--- src/rtl/upower_alu_pkg.sv ---
// Shared uPower ALU definitions: opcode/XO constants, the ALU control code and
// the instruction-to-control decode used by the control queue and the ALU.
package upower_alu_pkg;

    localparam logic [5:0] OP_LW    = 6'd32;
    localparam logic [5:0] OP_SW    = 6'd36;
    localparam logic [5:0] OP_ADDI  = 6'd14;
    localparam logic [5:0] OP_BEQ   = 6'd19;
    localparam logic [5:0] OP_ORI   = 6'd15;
    localparam logic [5:0] OP_ANDI  = 6'd28;
    localparam logic [5:0] OP_XORI  = 6'd26;
    localparam logic [5:0] OP_RTYPE = 6'd31;

    localparam logic [9:0] XO_AND   = 10'd28;
    localparam logic [9:0] XO_OR    = 10'd444;
    localparam logic [9:0] XO_ADD   = 10'd266;
    localparam logic [9:0] XO_SUB   = 10'd40;
    localparam logic [9:0] XO_XOR   = 10'd316;
    localparam logic [9:0] XO_NAND  = 10'd476;
    localparam logic [9:0] XO_SLD   = 10'd27;
    localparam logic [9:0] XO_SRD   = 10'd539;
    localparam logic [9:0] XO_SRAD  = 10'd794;
    localparam logic [9:0] XO_EXTSW = 10'd986;
    localparam logic [9:0] XO_CMP   = 10'd0;

    typedef enum logic [3:0] {
        ALU_AND   = 4'd0,
        ALU_OR    = 4'd1,
        ALU_ADD   = 4'd2,
        ALU_XOR   = 4'd3,
        ALU_NAND  = 4'd4,
        ALU_SUB   = 4'd6,
        ALU_SLD   = 4'd7,
        ALU_SRD   = 4'd8,
        ALU_SRAD  = 4'd9,
        ALU_EXTSW = 4'd10,
        ALU_CMP   = 4'd11
    } alu_ctrl_e;

    typedef struct packed {
        alu_ctrl_e ctrl;
        logic      illegal;
    } alu_dec_t;

    // Unrecognised encodings decode to ctrl=AND (0) with the illegal flag set.
    function automatic alu_dec_t alu_decode(input logic [5:0] opcode,
                                            input logic [9:0] xo);
        alu_dec_t dec;
        dec.ctrl    = ALU_AND;
        dec.illegal = 1'b0;
        case (opcode)
            OP_LW, OP_SW, OP_ADDI: dec.ctrl = ALU_ADD;
            OP_BEQ:                dec.ctrl = ALU_SUB;
            OP_ORI:                dec.ctrl = ALU_OR;
            OP_ANDI:               dec.ctrl = ALU_AND;
            OP_XORI:               dec.ctrl = ALU_XOR;
            OP_RTYPE: begin
                case (xo)
                    XO_AND:   dec.ctrl = ALU_AND;
                    XO_OR:    dec.ctrl = ALU_OR;
                    XO_ADD:   dec.ctrl = ALU_ADD;
                    XO_SUB:   dec.ctrl = ALU_SUB;
                    XO_XOR:   dec.ctrl = ALU_XOR;
                    XO_NAND:  dec.ctrl = ALU_NAND;
                    XO_SLD:   dec.ctrl = ALU_SLD;
                    XO_SRD:   dec.ctrl = ALU_SRD;
                    XO_SRAD:  dec.ctrl = ALU_SRAD;
                    XO_EXTSW: dec.ctrl = ALU_EXTSW;
                    XO_CMP:   dec.ctrl = ALU_CMP;
                    default:  dec.illegal = 1'b1;
                endcase
            end
            default: dec.illegal = 1'b1;
        endcase
        return dec;
    endfunction

endpackage

--- src/rtl/upower_sync_fifo.sv ---
// Single-clock FIFO with extra-MSB pointers; the head entry reads as zero when
// empty so the consumer never sees uninitialised storage.
module upower_sync_fifo #(
    parameter int WIDTH = 8,
    parameter int DEPTH = 2
) (
    input  logic             clk,
    input  logic             rst,
    input  logic             push,
    input  logic             pop,
    input  logic [WIDTH-1:0] wr_data,
    output logic [WIDTH-1:0] rd_data,
    output logic             full,
    output logic             empty
);

    localparam int AW = $clog2(DEPTH);

    logic [AW:0]      wr_ptr;
    logic [AW:0]      rd_ptr;
    logic [WIDTH-1:0] mem [DEPTH];
    logic             do_push;
    logic             do_pop;

    assign empty   = (wr_ptr == rd_ptr);
    assign full    = (wr_ptr[AW] != rd_ptr[AW]) && (wr_ptr[AW-1:0] == rd_ptr[AW-1:0]);
    assign do_push = push && !full;
    assign do_pop  = pop && !empty;

    // NOTE: sequential state uses non-blocking assignments so every register
    // samples pre-edge values regardless of process ordering.
    always_ff @(posedge clk or posedge rst) begin
        if (rst) begin
            wr_ptr <= '0;
            rd_ptr <= '0;
        end else begin
            if (do_push) wr_ptr <= wr_ptr + (AW+1)'(1);
            if (do_pop)  rd_ptr <= rd_ptr + (AW+1)'(1);
        end
    end

    // NOTE: storage is deliberately not reset; the pointers alone define which
    // entries are live, and rd_data is masked while empty.
    always_ff @(posedge clk) begin
        if (do_push) mem[wr_ptr[AW-1:0]] <= wr_data;
    end

    assign rd_data = empty ? '0 : mem[rd_ptr[AW-1:0]];

endmodule

--- src/rtl/upower_alu_ctrl_q.sv ---
// Registered ALU-control decoder: decodes each accepted instruction, queues the
// control word with its tag, and counts illegal decodes for debug.
module upower_alu_ctrl_q
    import upower_alu_pkg::*;
#(
    parameter int CTRL_W = 4,
    parameter int DEPTH  = 2,
    parameter int TAG_W  = 5,
    parameter int CNT_W  = 8
) (
    input  logic              clk,
    input  logic              rst,
    input  logic              in_valid,
    output logic              in_ready,
    input  logic [5:0]        in_opcode,
    input  logic [9:0]        in_xo,
    input  logic [TAG_W-1:0]  in_tag,
    output logic              out_valid,
    input  logic              out_ready,
    output logic [CTRL_W-1:0] out_ctrl,
    output logic              out_illegal,
    output logic [TAG_W-1:0]  out_tag,
    output logic [CNT_W-1:0]  ill_count,
    input  logic              count_clr
);

    localparam int ENTRY_W = 1 + 4 + TAG_W;

    alu_dec_t           dec;
    logic               push;
    logic               pop;
    logic               full;
    logic               empty;
    logic [ENTRY_W-1:0] wr_entry;
    logic [ENTRY_W-1:0] head;
    logic [3:0]         head_ctrl;

    assign dec      = alu_decode(in_opcode, in_xo);
    assign wr_entry = {dec.illegal, dec.ctrl, in_tag};

    // in_ready depends only on occupancy, so a pop never frees a slot in the same cycle.
    assign in_ready  = !full;
    assign out_valid = !empty;
    assign push      = in_valid && in_ready;
    assign pop       = out_valid && out_ready;

    upower_sync_fifo #(
        .WIDTH (ENTRY_W),
        .DEPTH (DEPTH)
    ) u_fifo (
        .clk     (clk),
        .rst     (rst),
        .push    (push),
        .pop     (pop),
        .wr_data (wr_entry),
        .rd_data (head),
        .full    (full),
        .empty   (empty)
    );

    assign out_illegal = head[ENTRY_W-1];
    assign head_ctrl   = head[TAG_W +: 4];
    assign out_ctrl    = CTRL_W'(head_ctrl);
    assign out_tag     = head[TAG_W-1:0];

    always_ff @(posedge clk or posedge rst) begin
        if (rst) begin
            ill_count <= '0;
        end else if (count_clr) begin
            ill_count <= '0;
        end else if (push && dec.illegal && (ill_count != {CNT_W{1'b1}})) begin
            ill_count <= ill_count + CNT_W'(1);
        end
    end

endmodule

--- config.mk ---
export PLATFORM = asap7
export DESIGN_NAME = upower_alu_ctrl_q
export DESIGN_NICKNAME = d
export VERILOG_FILES = /design/src/rtl/upower_alu_pkg.sv /design/src/rtl/upower_sync_fifo.sv /design/src/rtl/upower_alu_ctrl_q.sv
export SDC_FILE = /design/constraint.sdc
export NUM_CORES = 1
export LEC_CHECK = 0
export BUFFER_PORTS_ARGS = -buffer_cell BUFx2_ASAP7_75t_R
export CORE_MARGIN = 2
export CORE_UTILIZATION = 56
export CORNER = TC
export CTS_CLUSTER_DIAMETER = 15
export DETAILED_ROUTE_END_ITERATION = 12
export GPL_TIMING_DRIVEN = 0
export PLACE_DENSITY = 0.93
export SYNTH_ARGS = -nofsm -noshare
export SYNTH_HDL_FRONTEND = slang
export SYNTH_SLANG_ARGS = --single-unit
export TNS_END_PERCENT = 1
--- constraint.sdc ---
# times in ps, capacitances in fF
create_clock -name clk -period 400 [get_ports clk]
set_input_delay 60 -clock clk [delete_from_list [all_inputs] [get_ports clk]]
set_output_delay 60 -clock clk [all_outputs]
set_load 1 [all_outputs]
; Yosys cells after proc, flatten, opt, wreduce, memory -nomap -nowiden
; Memory sizes are Yosys's and may differ from the RTL's.
; Index checks and enable logic that the tools add are counted.
[totals]
in_bits = 26
memories = 1
reg_bits = 12
ramBits = 20
[classes]
n_reduce_logical = 14
n_mux = 9
eq_ne = 22
n_addsub = 3
[mem_list]
columns = memory, words, word_bits, rd, rd_ports_with_merged_regs, wr, line
row1 = u_fifo.mem, 2, 10, 1, 0, 1, upower_sync_fifo.sv:21  ; logic [WIDTH-1:0] mem [DEPTH];
[op_table]
columns = operator, n
row1 = "10-bit by 9-bit == test with 1-bit output, second input constant", 4
row2 = 4-bit one-hot mux with 10 select lines, 1
row3 = "10-bit == test, second input constant", 3
row4 = "6-bit by 5-bit == test with 1-bit output, second input constant", 4
row5 = "10-bit by 5-bit == test with 1-bit output, second input constant", 2
row6 = 4-bit one-hot mux with 5 select lines, 1
row7 = 8-bit two-way mux, 2
row8 = "6-bit by 4-bit == test with 1-bit output, second input constant", 2
row9 = "6-bit == test, second input constant", 2
row10 = 11-bit OR reduction, 1
row11 = "10-bit by 6-bit == test with 1-bit output, second input constant", 1
row12 = 10-bit logical NOT, 1
row13 = 10-bit two-way mux, 1
row14 = "8-bit by 1-bit adder with 8-bit output, second input constant", 1
row15 = "8-bit != test, second input constant", 1
row16 = 1-bit logical AND, 7
row17 = 7-bit OR reduction, 1
row18 = "2-bit by 1-bit adder with 2-bit output, second input constant", 2
row19 = 1-bit two-way mux, 3
row20 = 3-bit OR reduction, 1
row21 = 2-bit == test, 1
row22 = 1-bit logical NOT, 2
row23 = 1-bit one-hot mux with 2 select lines, 1
row24 = 2-bit nonzero test, 1
row25 = 2 further kinds, 2

; Longest topological paths before layout
; Gate-level depths: netlist of run 1.
[logic_depth]
word_depth = 8
ltp_mapped = 8
mapped_depth_nobuf = 7

; Modules after synthesis
; Synthesis of run 1 repeated with hierarchy kept, for this count alone.
[unflattened]
hier_cells = 270
area_unflattened_um2 = 33.986
[by_module_without_submodules]
columns = module, area_each_um2, seq_area_each_um2, cells_per_inst, n_inst
row1 = upower_sync_fifo, 18.692, 7.348, 136, 1
row2 = upower_alu_ctrl_q, 15.294, 3.033, 134, 1

; Least setup slack after synthesis of run 1
; OpenSTA, ideal clock, no wires.
[synth_timing]
kind = register -> register
from = register ill_count[0]
to = register ill_count[1]
setup_ps = 20.3
required_ps = 379.7
path_stages_with_launch = 8
synth_period_minus_slack_ps = 320.8
arrival_time_ps = 300.6
setup_slack_ps = 79.2
cell_sequence = DFFASRHQNx1 > OR4x1 > OR3x1 > OR2x2 > OAI21x1 > NOR3x1 > NAND2x1 > AND3x2
[synth_via]
elab_chain_cells = 3
word_cells_on_any_way = 6
classes_between = 1 x add/sub / 1 x eq/ne / 2 x mux / 2 x reduce/logical
[synth_rtl]
columns = element, line
row1 = start: declaration, upower_alu_ctrl_q.sv:23  ; output logic [CNT_W-1:0] ill_count,
row2 = start signal: assignment, upower_alu_ctrl_q.sv:72  ; ill_count <= ill_count + CNT_W'(1);
row3 = 8-bit by 1-bit adder with 8-bit output / 8-bit != test (equally long branches), "upower_alu_ctrl_q.sv:72, upower_alu_ctrl_q.sv:71"
row4 = 8-bit two-way mux / 1-bit logical AND (equally long branches), upower_alu_ctrl_q.sv:71  ; end else if (push && dec.illegal && (ill_count != {CNT_W{1'b1}})) begin
row5 = 8-bit two-way mux / 2-bit nonzero test (equally long branches), n/a
; Parallel ways exist; a longest one is shown, timed or not. The select of a mux whose other input is x is not followed.
; A chain may end at the register's enable or synchronous reset.

; Worst setup path in the final report of run 1
[layout_timing]
from = register ill_count[0]
to = register ill_count[4]
; The elaborated chain is that of the path after synthesis.

==> results.txt, run 1 <==
Switching pwr = 203 uW
Number of distinct library cells after synthesis = 33
I/O Pins = 46
Worst-skew pair later-pin latency = 51 ps
Slew HR = 0.688
Cell internal pwr = 354 uW
Comb pwr share = 0.572
P_leak = 28.6 nW
ANT nets after route = 0
Clk root buf = BUFx2
Max stage delay on crit path = 84 ps
Vias = 2289
Max Fclk = 2890 MHz
Via density = 6.22
Overall global routing resource usage = 0.0548
Worst Path Arrival = 380 ps
CTS tree = built
Gate count of the mapped netlist = 252
Switch share = 0.365
Largest net degree at the start of global routing = 13
Sequential share of power = 0.330
Initial Util = 0.593
Syn-to-layout area delta = 19.6%
Hold Vio Cnt, Final = 0
Routed len/inst = 1.55 um
Nets = 341
Share of cells above drive strength 1 = 0.383
M3 WL post-DR = 267 um
CP Launch Type = register
Syn Std Cell Area = 30.3 um^2
Number of port buffers = 45
Design area = 36.3 um^2
Clock network power share = 0.098
Die ar. = 129 um^2
DP Area = 35.6 um^2
Final cycle utilization of the critical path = 0.865
M2 WL = 212 um
Top sig layer = M5
DRT Wirelength = 572 um
Clock slew at reported path FFs = 30 ps
Buffers and inverters on the worst path = 0
Min-delay worst type = input port to asynchronous set/reset pin
Top cell type by total area after synthesis = DFFHQNx1
Final core area utilization = 0.709
Tmin final = 346 ps
Crit Path Max Fanout = 7
Overflow after GRT = 0
M4 WL post-DR = 68 um
Num CTS Buffers = 5
Worst Path Required = 434 ps
CP delay by family, top = simple AND/OR/NAND/NOR gates
Maximum vdd drop = 3.41 mV
# DRC = 0
Synth top area cells = DFFHQNx1 19%, DFFASRHQNx1 15%, NAND2x1 9.2%
Core Rows = 26
CP Depth = 7
CTS max path bufs = 2
Sink Count = 32
Post-CTS Hold Fix Bufs = 0
Yosys warns = 1
Clock Skew = 4.30 ps
DP HPWL = 471 um
Yosys reg bits = 32
Endpoint type of the worst setup path = register
Setup Viol. Count Final = 0
Die width = 11.4 um
Post-CTS setup repair buffer count = 0
Max Cap Viol = 0
Final slew viol count = 0
Antenna diodes = 0
CP max stage cell = DFFASRHQNx1
Crit-path cells = OR4x1 > OR3x1 > OR2x2 > OAI21x1 > NOR3x1 > NAND2x1 > AND3x2
Die H = 11.4 um
Total iterations of the first detailed-routing run = 3
RSZ-0062 raised after global routing = no
PwrDens = 15300 nW/um^2
Final GP Congestion = 0.547
Vias in the first global route = 2115
Core box area = 51.2 um^2
Worst Tran Pin Value = 99.7 ps
Layout fillers = 266
Global-route wire length before repair = 919 um
Top cell type's share of synthesized area = 0.192
1st-iter DRT viols = 43
Crit Path Class = register to register
Post-CTS sizing = 0
Worst Reg2Reg Path Length in Cells = 7
Status = complete, no violations
Setup TNS = 0 ps
H-tree depth = 2
Post-Syn Area per Cell = 0.120 um^2
Sequential area share after synthesis = 0.342
-- flip-flops by register name (all words and copies together) (netlist names) --
| register | cells |
|---|---|
| ill_count | 8 |
| u_fifo.mem | 20 |
| u_fifo.rd_ptr | 2 |
| u_fifo.wr_ptr | 2 |
-- area by class of cell --
class / instances / area [um^2] / area share
Multi-Input combinational cell: 170 / 17.3 / 0.477
Tie cell: 12 / 0.525 / 0.0145
Timing Repair Buffer: 45 / 3.28 / 0.0904
Sequential cell: 32 / 10.4 / 0.286
Clock buffer: 7 / 0.598 / 0.0165
Clock inverter: 1 / 0.0729 / 0.00201
Buffer: 9 / 0.846 / 0.0233
Inverter: 40 / 1.75 / 0.0482
Tap cell: 52 / 1.52 / 0.0418
-- power by group through the flow --
stage               Sequential [mW]  Clock [mW]  Combinational (mW)
finish                        0.184      0.0545               0.318
global route                  0.186      0.0579               0.336
CTS                           0.184      0.0550               0.322
detailed placement            0.188           0               0.321
global placement              0.187           0               0.318
floorplan                     0.186           0               0.244
-- layout by cell type (no fill, tap or decap), drive strengths merged, types with 12 or more instances in the layout --
| master | netlist | layout |
|---|---|---|
| TIEHI | 1 | 12 |
| NAND2 | 33 | 33 |
| BUF | 9 | 61 |
| OA21 | 17 | 17 |
| AND2 | 12 | 12 |
| AO21 | 21 | 21 |
| INV | 40 | 41 |
| NOR2 | 12 | 12 |
| DFFHQN | 20 | 20 |
| AND3 | 14 | 14 |
| DFFASRHQN | 12 | 12 |
-- synth_stat cells --
| library cell | n |
|---|---|
| OR3x1 | 7 |
| OA21x2 | 17 |
| BUFx2 | 8 |
| AND2x2 | 12 |
| NOR3x1 | 2 |
| TIEHIx1 | 1 |
| XNOR2x2 | 5 |
| AO32x1 | 2 |
| AOI21x1 | 1 |
| OAI21x1 | 1 |
| AO21x2 | 1 |
| NAND2x2 | 1 |
| OR4x1 | 7 |
| AO22x2 | 1 |
| AND3x2 | 6 |
| AO221x1 | 2 |
| XOR2x2 | 3 |
| NAND3x1 | 2 |
| OR5x1 | 4 |
| NOR2x1 | 12 |
| AO21x1 | 20 |
| AOI221x1 | 1 |
| AND4x1 | 5 |
| DFFASRHQNx1 | 12 |
| DFFHQNx1 | 20 |
| BUFx12f | 1 |
| AND3x1 | 8 |
| AND5x1 | 4 |
| OR2x2 | 3 |
| NAND2x1 | 32 |
| AOI22x1 | 1 |
| INVx1 | 40 |
| OA211x2 | 10 |
-- kinds of logic after synthesis --
group / synth area share
and+or+nand+nor: 0.331
AOI/OAI and AO/OA: 0.198
xor gates and xnor gates: 0.0423
other: 0.00144
DFF: 0.342
buffers and inverters: 0.0855
-- path summary, 6_finish.rpt --
kind	startpoint	to	slack, ps
max	ill_count[0]$_DFFE_PP0P_	ill_count[4]$_DFFE_PP0P_	54
min	rst	u_fifo.wr_ptr[1]$_DFFE_PP0P_	25
max reg2reg	ill_count[0]$_DFFE_PP0P_	ill_count[4]$_DFFE_PP0P_	54
min reg2reg	u_fifo.mem[1][1]$_DFFE_PP_	u_fifo.mem[1][1]$_DFFE_PP_	64
max in group asynchronous	rst	ill_count[5]$_DFFE_PP0P_	349
min in group clk	out_ready	u_fifo.rd_ptr[0]$_DFFE_PP0P_	27
-- through the flow --
stage | hold slack [ps] | total power, mW | std cells | worst slack, ps
6_report | 25.5 | 0.557 | 368 | 53.8
4_1_cts | 25.3 | 0.561 | 368 | 56.2
5_1_grt | 23.4 | 0.580 | 368 | 45.2
3_3_place_gp | 64.5 | 0.506 | 360 | 54.0
2_1_floorplan | 63.3 | 0.430 | 263 | 79.2
3_5_place_dp | 64.8 | 0.509 | 360 | 52.3
-- routing by layer --
metal  track usage  vias up
M3           0.107      119
M4          0.0295       25
M1               -      971
M2           0.111     1174
M7               0        -
M5          0.0209        0
M6               0        0
Note: power is estimated with default switching activity, not from simulation.
==> run 2: changes to the inputs <==
--- a/config.mk
+++ b/config.mk
@@ -7,12 +7,12 @@
 export LEC_CHECK = 0
 export BUFFER_PORTS_ARGS = -buffer_cell BUFx2_ASAP7_75t_R
 export CORE_MARGIN = 2
-export CORE_UTILIZATION = 56
+export CORE_UTILIZATION = 45
 export CORNER = TC
 export CTS_CLUSTER_DIAMETER = 15
 export DETAILED_ROUTE_END_ITERATION = 12
 export GPL_TIMING_DRIVEN = 0
-export PLACE_DENSITY = 0.93
+export PLACE_DENSITY = 0.79
 export SYNTH_ARGS = -nofsm -noshare
 export SYNTH_HDL_FRONTEND = slang
 export SYNTH_SLANG_ARGS = --single-unit
==> constraint.sdc (replaced) <==
# times in ps, capacitances in fF
create_clock -name clk -period 395 [get_ports clk]
set_input_delay 59.25 -clock clk [delete_from_list [all_inputs] [get_ports clk]]
set_output_delay 59.25 -clock clk [all_outputs]
set_load 1 [all_outputs]
==> results.txt, run 2 (same netlist as run 1, synthesis figures left out) <==
Number of port buffers = 45 (unchanged)
CP Launch Type = register
Max Cap Viol = 0 (unchanged)
Total Power = 564 uW (+1.3%)
Vias = 2358 (+3.0%)
Die width = 12.2 um (+7.5%)
Hold Vio Cnt, Final = 0 (unchanged)
Num CTS Buffers = 5 (unchanged)
Final GP Congestion = 0.532 (-2.9%)
Fin cells = 374 (+1.6%)
M4 WL post-DR = 52 um (-24%)
Clock slew at reported path FFs = 32 ps (+2 ps)
Sink Count = 32 (unchanged)
Slew HR = 0.671 (-0.0177)
Crit Path Max Fanout = 7 (unchanged)
Share of cells above drive strength 1 = 0.383 (unchanged)
M2 WL = 242 um (+14%)
CP delay by family, top = simple AND/OR/NAND/NOR gates
M3 WL post-DR = 295 um (+10%)
Post-CTS setup repair buffer count = 0 (unchanged)
Antenna diodes = 0 (unchanged)
Setup crit end = ill_count[1]$_DFFE_PP0P_
1st-iter DRT viols = 26 (-40%)
Worst-skew pair later-pin latency = 51 ps (about the same)
CTS max path bufs = 2 (unchanged)
Post-CTS sizing = 0 (unchanged)
RSZ-0062 raised after global routing = no
DP HPWL = 489 um (+3.8%)
Largest net degree at the start of global routing = 13 (unchanged)
PwrDens = 15500 nW/um^2 (+0.97%)
CP Depth = 7 (unchanged)
Clk root buf = BUFx2
Core box area = 63.8 um^2 (+25%)
Worst Reg2Reg Path Length in Cells = 7 (unchanged)
R2r startpoint = ill_count[0]$_DFFE_PP0P_
Final slew viol count = 0 (unchanged)
Status = complete, no violations
Global-route wire length before repair = 1030 um (+12%)
Tmin final = 349 ps (+2.51 ps)
ANT nets after route = 0 (unchanged)
Maximum vdd drop = 5.18 mV (+52%)
Min-delay worst type = input port to asynchronous set/reset pin
Min Hold Slack = 25.5 ps (+0.0465 ps)
Post-CTS Hold Fix Bufs = 0 (unchanged)
Via density = 6.30 (+1.4%)
I/O Pins = 46 (unchanged)
Worst Tran Pin Value = 105 ps (+5.67 ps)
Routed len/inst = 1.65 um (+6.1%)
Crit-path cells = OR4x1 > OR3x1 > OR2x2 > OAI21x1 > NOR3x1 > NAND2x1 > AND3x2
Initial Util = 0.475 (-0.118)
Overflow after GRT = 0 (unchanged)
Endpoint type of the worst setup path = register
# DRC = 0 (unchanged)
Nets = 341 (unchanged)
CTS tree = built
DRT Wirelength = 617 um (+7.9%)
R2R setup slack = 46 ps (-8 ps)
Max stage delay on crit path = 85 ps (+2 ps)
Worst Path Arrival = 384 ps (+4 ps)
Crit Path Class = register to register
Worst setup startpoint = ill_count[0]$_DFFE_PP0P_
Max Fclk = 2870 MHz (-0.72%)
Buffers and inverters on the worst path = 0 (unchanged)
Commonest cells after routing, fill and taps aside = 58 x BUFx2, 40 x INVx1, 32 x NAND2x1
H-tree depth = 2 (unchanged)
Max reg flops = 20 (unchanged)
P_leak = 28.5 nW (-0.21%)
Die ar. = 149 um^2 (+16%)
Reg2reg end = ill_count[1]$_DFFE_PP0P_
Total iterations of the first detailed-routing run = 2 (-1)
Syn-to-layout area delta = 20.0%
Setup Viol. Count Final = 0 (unchanged)
Final cycle utilization of the critical path = 0.883 (+0.0173)
Setup TNS = 0 ps (unchanged)
Worst Path Required = 430 ps (-4 ps)
Placed Cells = 366 (+1.7%)
Core Rows = 29 (+12%)
Die H = 12.2 um (+7.5%)
Most common cell after layout, fill and taps aside = BUFx2
CP max stage cell = DFFASRHQNx1
Vias in the first global route = 2266 (+7.1%)
Clock Skew = 4.47 ps (+0.171 ps)
Overall global routing resource usage = 0.0515 (-0.00334)
==> run 2: cell types whose count changed in the layout (fill, tap and decap cells not counted) <==
cell and change:
INVx3 +1, BUFx4f -1
==> run 2: worst min-delay path by stage <==
stage	start	end	slack, ps	depth (start not counted)
3_5_place_dp	u_fifo.mem[1][1]$_DFFE_PP_	u_fifo.mem[1][1]$_DFFE_PP_	65	2
6_report	rst	u_fifo.rd_ptr[1]$_DFFE_PP0P_	26	2
2_1_floorplan	rst	ill_count[0]$_DFFE_PP0P_	63	1
3_3_place_gp	u_fifo.mem[1][0]$_DFFE_PP_	u_fifo.mem[1][0]$_DFFE_PP_	65	2
4_1_cts	out_ready	u_fifo.rd_ptr[0]$_DFFE_PP0P_	25	3
5_1_grt	in_tag[2]	u_fifo.mem[0][2]$_DFFE_PP_	22	2
==> run 2: final cells by class <==
type	count	area [um^2]
Buffer	9	0.846
Clock buffer	6	0.481
Clock inverter	2	0.146
Fill cell	361	27.4
Inverter	40	1.75
Multi-Input combinational cell	170	17.3
Sequential cell	32	10.4
Tap cell	58	1.69
Tie cell	12	0.525
Timing Repair Buffer	45	3.28
==> run 2: report_power, final <==
part	switching [mW]	total (mW)	internal (mW)
clock network	0.0338	0.0534	0.0195
registers	0.0280	0.186	0.158
logic	0.148	0.325	0.177
==> run 2: worst reg2reg max path, stage by stage (launching register included) <==
cell and delay (ps):
DFFASRHQNx1 85, OR4x1 57, OR3x1 38, OR2x2 28, OAI21x1 40, NOR3x1 39
NAND2x1 17, AND3x2 29
==> run 2: metal layers <==
layer | part of all wire | global-route usage | vias up
M7 | 0 | 0 | -
M6 | 0 | 0 | 0
M5 | 0.042 | 0.0194 | 0
M4 | 0.084 | 0.0186 | 21
M3 | 0.48 | 0.103 | 104
M2 | 0.39 | 0.110 | 1262
M1 | - | - | 971
==> run 2: stage by stage <==
stage / area [um^2] / util / worst slack, ps
3_5_place_dp: 35.8 / 0.561 / 45.6
4_1_cts: 36.4 / 0.570 / 47.1
5_1_grt: 36.4 / 0.570 / 34.2
2_1_floorplan: 30.8 / - / 74.2
6_report: 36.4 / 0.570 / 46.3
3_3_place_gp: 35.8 / 0.561 / 48.3
==> run 3: changes to the inputs <==
--- a/config.mk
+++ b/config.mk
@@ -6,13 +6,16 @@
 export NUM_CORES = 1
 export LEC_CHECK = 0
 export BUFFER_PORTS_ARGS = -buffer_cell BUFx2_ASAP7_75t_R
+export CELL_PAD_IN_SITES_DETAIL_PLACEMENT = 1
+export CELL_PAD_IN_SITES_GLOBAL_PLACEMENT = 1
 export CORE_MARGIN = 2
-export CORE_UTILIZATION = 45
+export CORE_UTILIZATION = 39
 export CORNER = TC
 export CTS_CLUSTER_DIAMETER = 15
 export DETAILED_ROUTE_END_ITERATION = 12
 export GPL_TIMING_DRIVEN = 0
-export PLACE_DENSITY = 0.79
+export PLACE_DENSITY = 0.89
+export SETUP_SLACK_MARGIN = 2.0
 export SYNTH_ARGS = -nofsm -noshare
 export SYNTH_HDL_FRONTEND = slang
 export SYNTH_SLANG_ARGS = --single-unit
==> constraint.sdc (replaced) <==
# times in ps, capacitances in fF
create_clock -name clk -period 310 [get_ports clk]
set_input_delay 46.5 -clock clk [delete_from_list [all_inputs] [get_ports clk]]
set_output_delay 46.5 -clock clk [all_outputs]
set_load 1 [all_outputs]
==> results.txt, run 3 (same netlist as run 1, synthesis figures left out) <==
Status = complete, no violations
Routed len/inst = 1.82 um (+10%)
Design area = 38.0 um^2 (+4.2%)
Maximum vdd drop = 5.54 mV (+6.8%)
Final core area utilization = 0.502 (-0.0681)
Top sig layer = M5
Hold Vio Cnt, Final = 0 (unchanged)
Fin cells = 392 (+4.8%)
Nets = 353 (+3.5%)
Antenna diodes = 0 (unchanged)
I/O Pins = 46 (unchanged)
Crit Path Class = register to register
Sink Count = 32 (unchanged)
Initial Util = 0.401 (-0.0738)
Worst Path Required = 346 ps (-84 ps)
Setup slack at placement = -31.3 ps (-76.9 ps)
ANT nets after route = 0 (unchanged)
Worst Path Arrival = 343 ps (-41 ps)
Share of cells above drive strength 1 = 0.412 (+0.0287)
DP HPWL = 533 um (+9.0%)
M2 WL = 264 um (+9.1%)
M4 WL post-DR = 60 um (+15%)
Final cycle utilization of the critical path = 0.990 (+0.107)
P_leak = 30.8 nW (+7.9%)
DP Area = 36.0 um^2 (+0.49%)
Most common cell after layout, fill and taps aside = BUFx2
Via density = 6.21 (-1.6%)
Min-delay worst type = input port to register
Post-CTS Hold Fix Bufs = 0 (unchanged)
Worst Tran Pin Value = 109 ps (+3.18 ps)
Setup TNS = 0 ps (unchanged)
Fin worst setup slack = 3.23 ps (-43.1 ps)
CTS max path bufs = 2 (unchanged)
Final slew viol count = 0 (unchanged)
Setup Viol. Count Final = 0 (unchanged)
Slew HR = 0.661 (-0.00993)
Clock slew at reported path FFs = 33 ps (about the same)
H-tree depth = 2 (unchanged)
CTS tree = built
Core box area = 75.6 um^2 (+18%)
Overflow after GRT = 0 (unchanged)
Vias = 2433 (+3.2%)
CP Launch Type = register
RSZ-0062 raised after global routing = yes
1st-iter DRT viols = 53 (+100%)
Tmin final = 307 ps (-41.9 ps)
Placed Cells = 372 (+1.6%)
Global-route wire length before repair = 1170 um (+14%)
# DRC = 0 (unchanged)
Final GP Congestion = 0.538 (+1.1%)
Number of port buffers = 45 (unchanged)
Num CTS Buffers = 5 (unchanged)
Endpoint type of the worst setup path = register
Die H = 12.8 um (+5.0%)
Crit Path Max Fanout = 4 (-3)
PwrDens = 20400 nW/um^2 (+32%)
Min Hold Slack = 12.0 ps (-13.5 ps)
DRT Wirelength = 714 um (+16%)
Commonest cells after routing, fill and taps aside = 50 x BUFx2, 40 x INVx1, 31 x NAND2x1
Max reg flops = 20 (unchanged)
Vias in the first global route = 2495 (+10%)
Worst-skew pair later-pin latency = 52 ps (about the same)
Max Cap Viol = 0 (unchanged)
Clk root buf = BUFx2
Total Power = 775 uW (+37%)
Total iterations of the first detailed-routing run = 3 (+1)
Largest net degree at the start of global routing = 13 (unchanged)
Overall global routing resource usage = 0.0542 (+0.00271)
Die width = 12.8 um (+5.0%)
Max Fclk = 3260 MHz (+14%)
Clock Skew = 4.08 ps (-0.396 ps)
M3 WL post-DR = 366 um (+24%)
Syn-to-layout area delta = 25.1%
Die ar. = 164 um^2 (+10%)
Core Rows = 32 (+10%)
run 3: final timing paths:
path	from	end	slack [ps]	depth (start not counted)
max	ill_count[2]$_DFFE_PP0P_	ill_count[4]$_DFFE_PP0P_	3	8
min	in_tag[3]	u_fifo.mem[0][3]$_DFFE_PP_	12	2
max reg2reg	ill_count[2]$_DFFE_PP0P_	ill_count[4]$_DFFE_PP0P_	3	8
min reg2reg	u_fifo.mem[1][3]$_DFFE_PP_	u_fifo.mem[1][3]$_DFFE_PP_	64	2
max in group asynchronous	rst	ill_count[5]$_DFFE_PP0P_	271	2
min in group asynchronous	rst	u_fifo.rd_ptr[1]$_DFFE_PP0P_	13	2
run 3: what timing repair did:
| action | in CTS | in global routing |
|---|---|---|
| setup buffers | 9 | 3 |
| endpoints found under the hold margin | 0 | 0 |
| pin swaps | 2 | 5 |
| setup endpoints to repair | 16 | 16 |
| gates resized for setup | 2 | 12 |
run 3: critical path: stages, from the launching register on:
cell	delay [ps]
DFFASRHQNx1	71
OR4x1	45
OR3x1	35
OR2x2	29
OAI21x1	22
BUFx3	26
NOR3x1	15
NAND2x1	18
AND3x2	29
run 3: metal layers:
metal	up-vias	track usage
M1	995	-
M2	1320	0.106
M3	93	0.115
M4	25	0.0227
M5	0	0.0178
M6	0	0
M7	-	0
run 3: power by group:
group	total (mW)	internal [mW]	switching [mW]
logic	0.480	0.266	0.213
clock network	0.0658	0.0222	0.0437
registers	0.230	0.202	0.0282
total	0.775	0.490	0.285
run 3: area by class of cell:
class	count	area (um^2)
tie cells	12	0.525
flip-flops and latches	32	10.4
clock inverters	2	0.146
plain buffers	9	0.933
fillers	570	37.6
repair buffers	57	4.43
clock buffers	6	0.437
well taps	64	1.87
inverters	40	1.75
multi-input cells	170	17.5
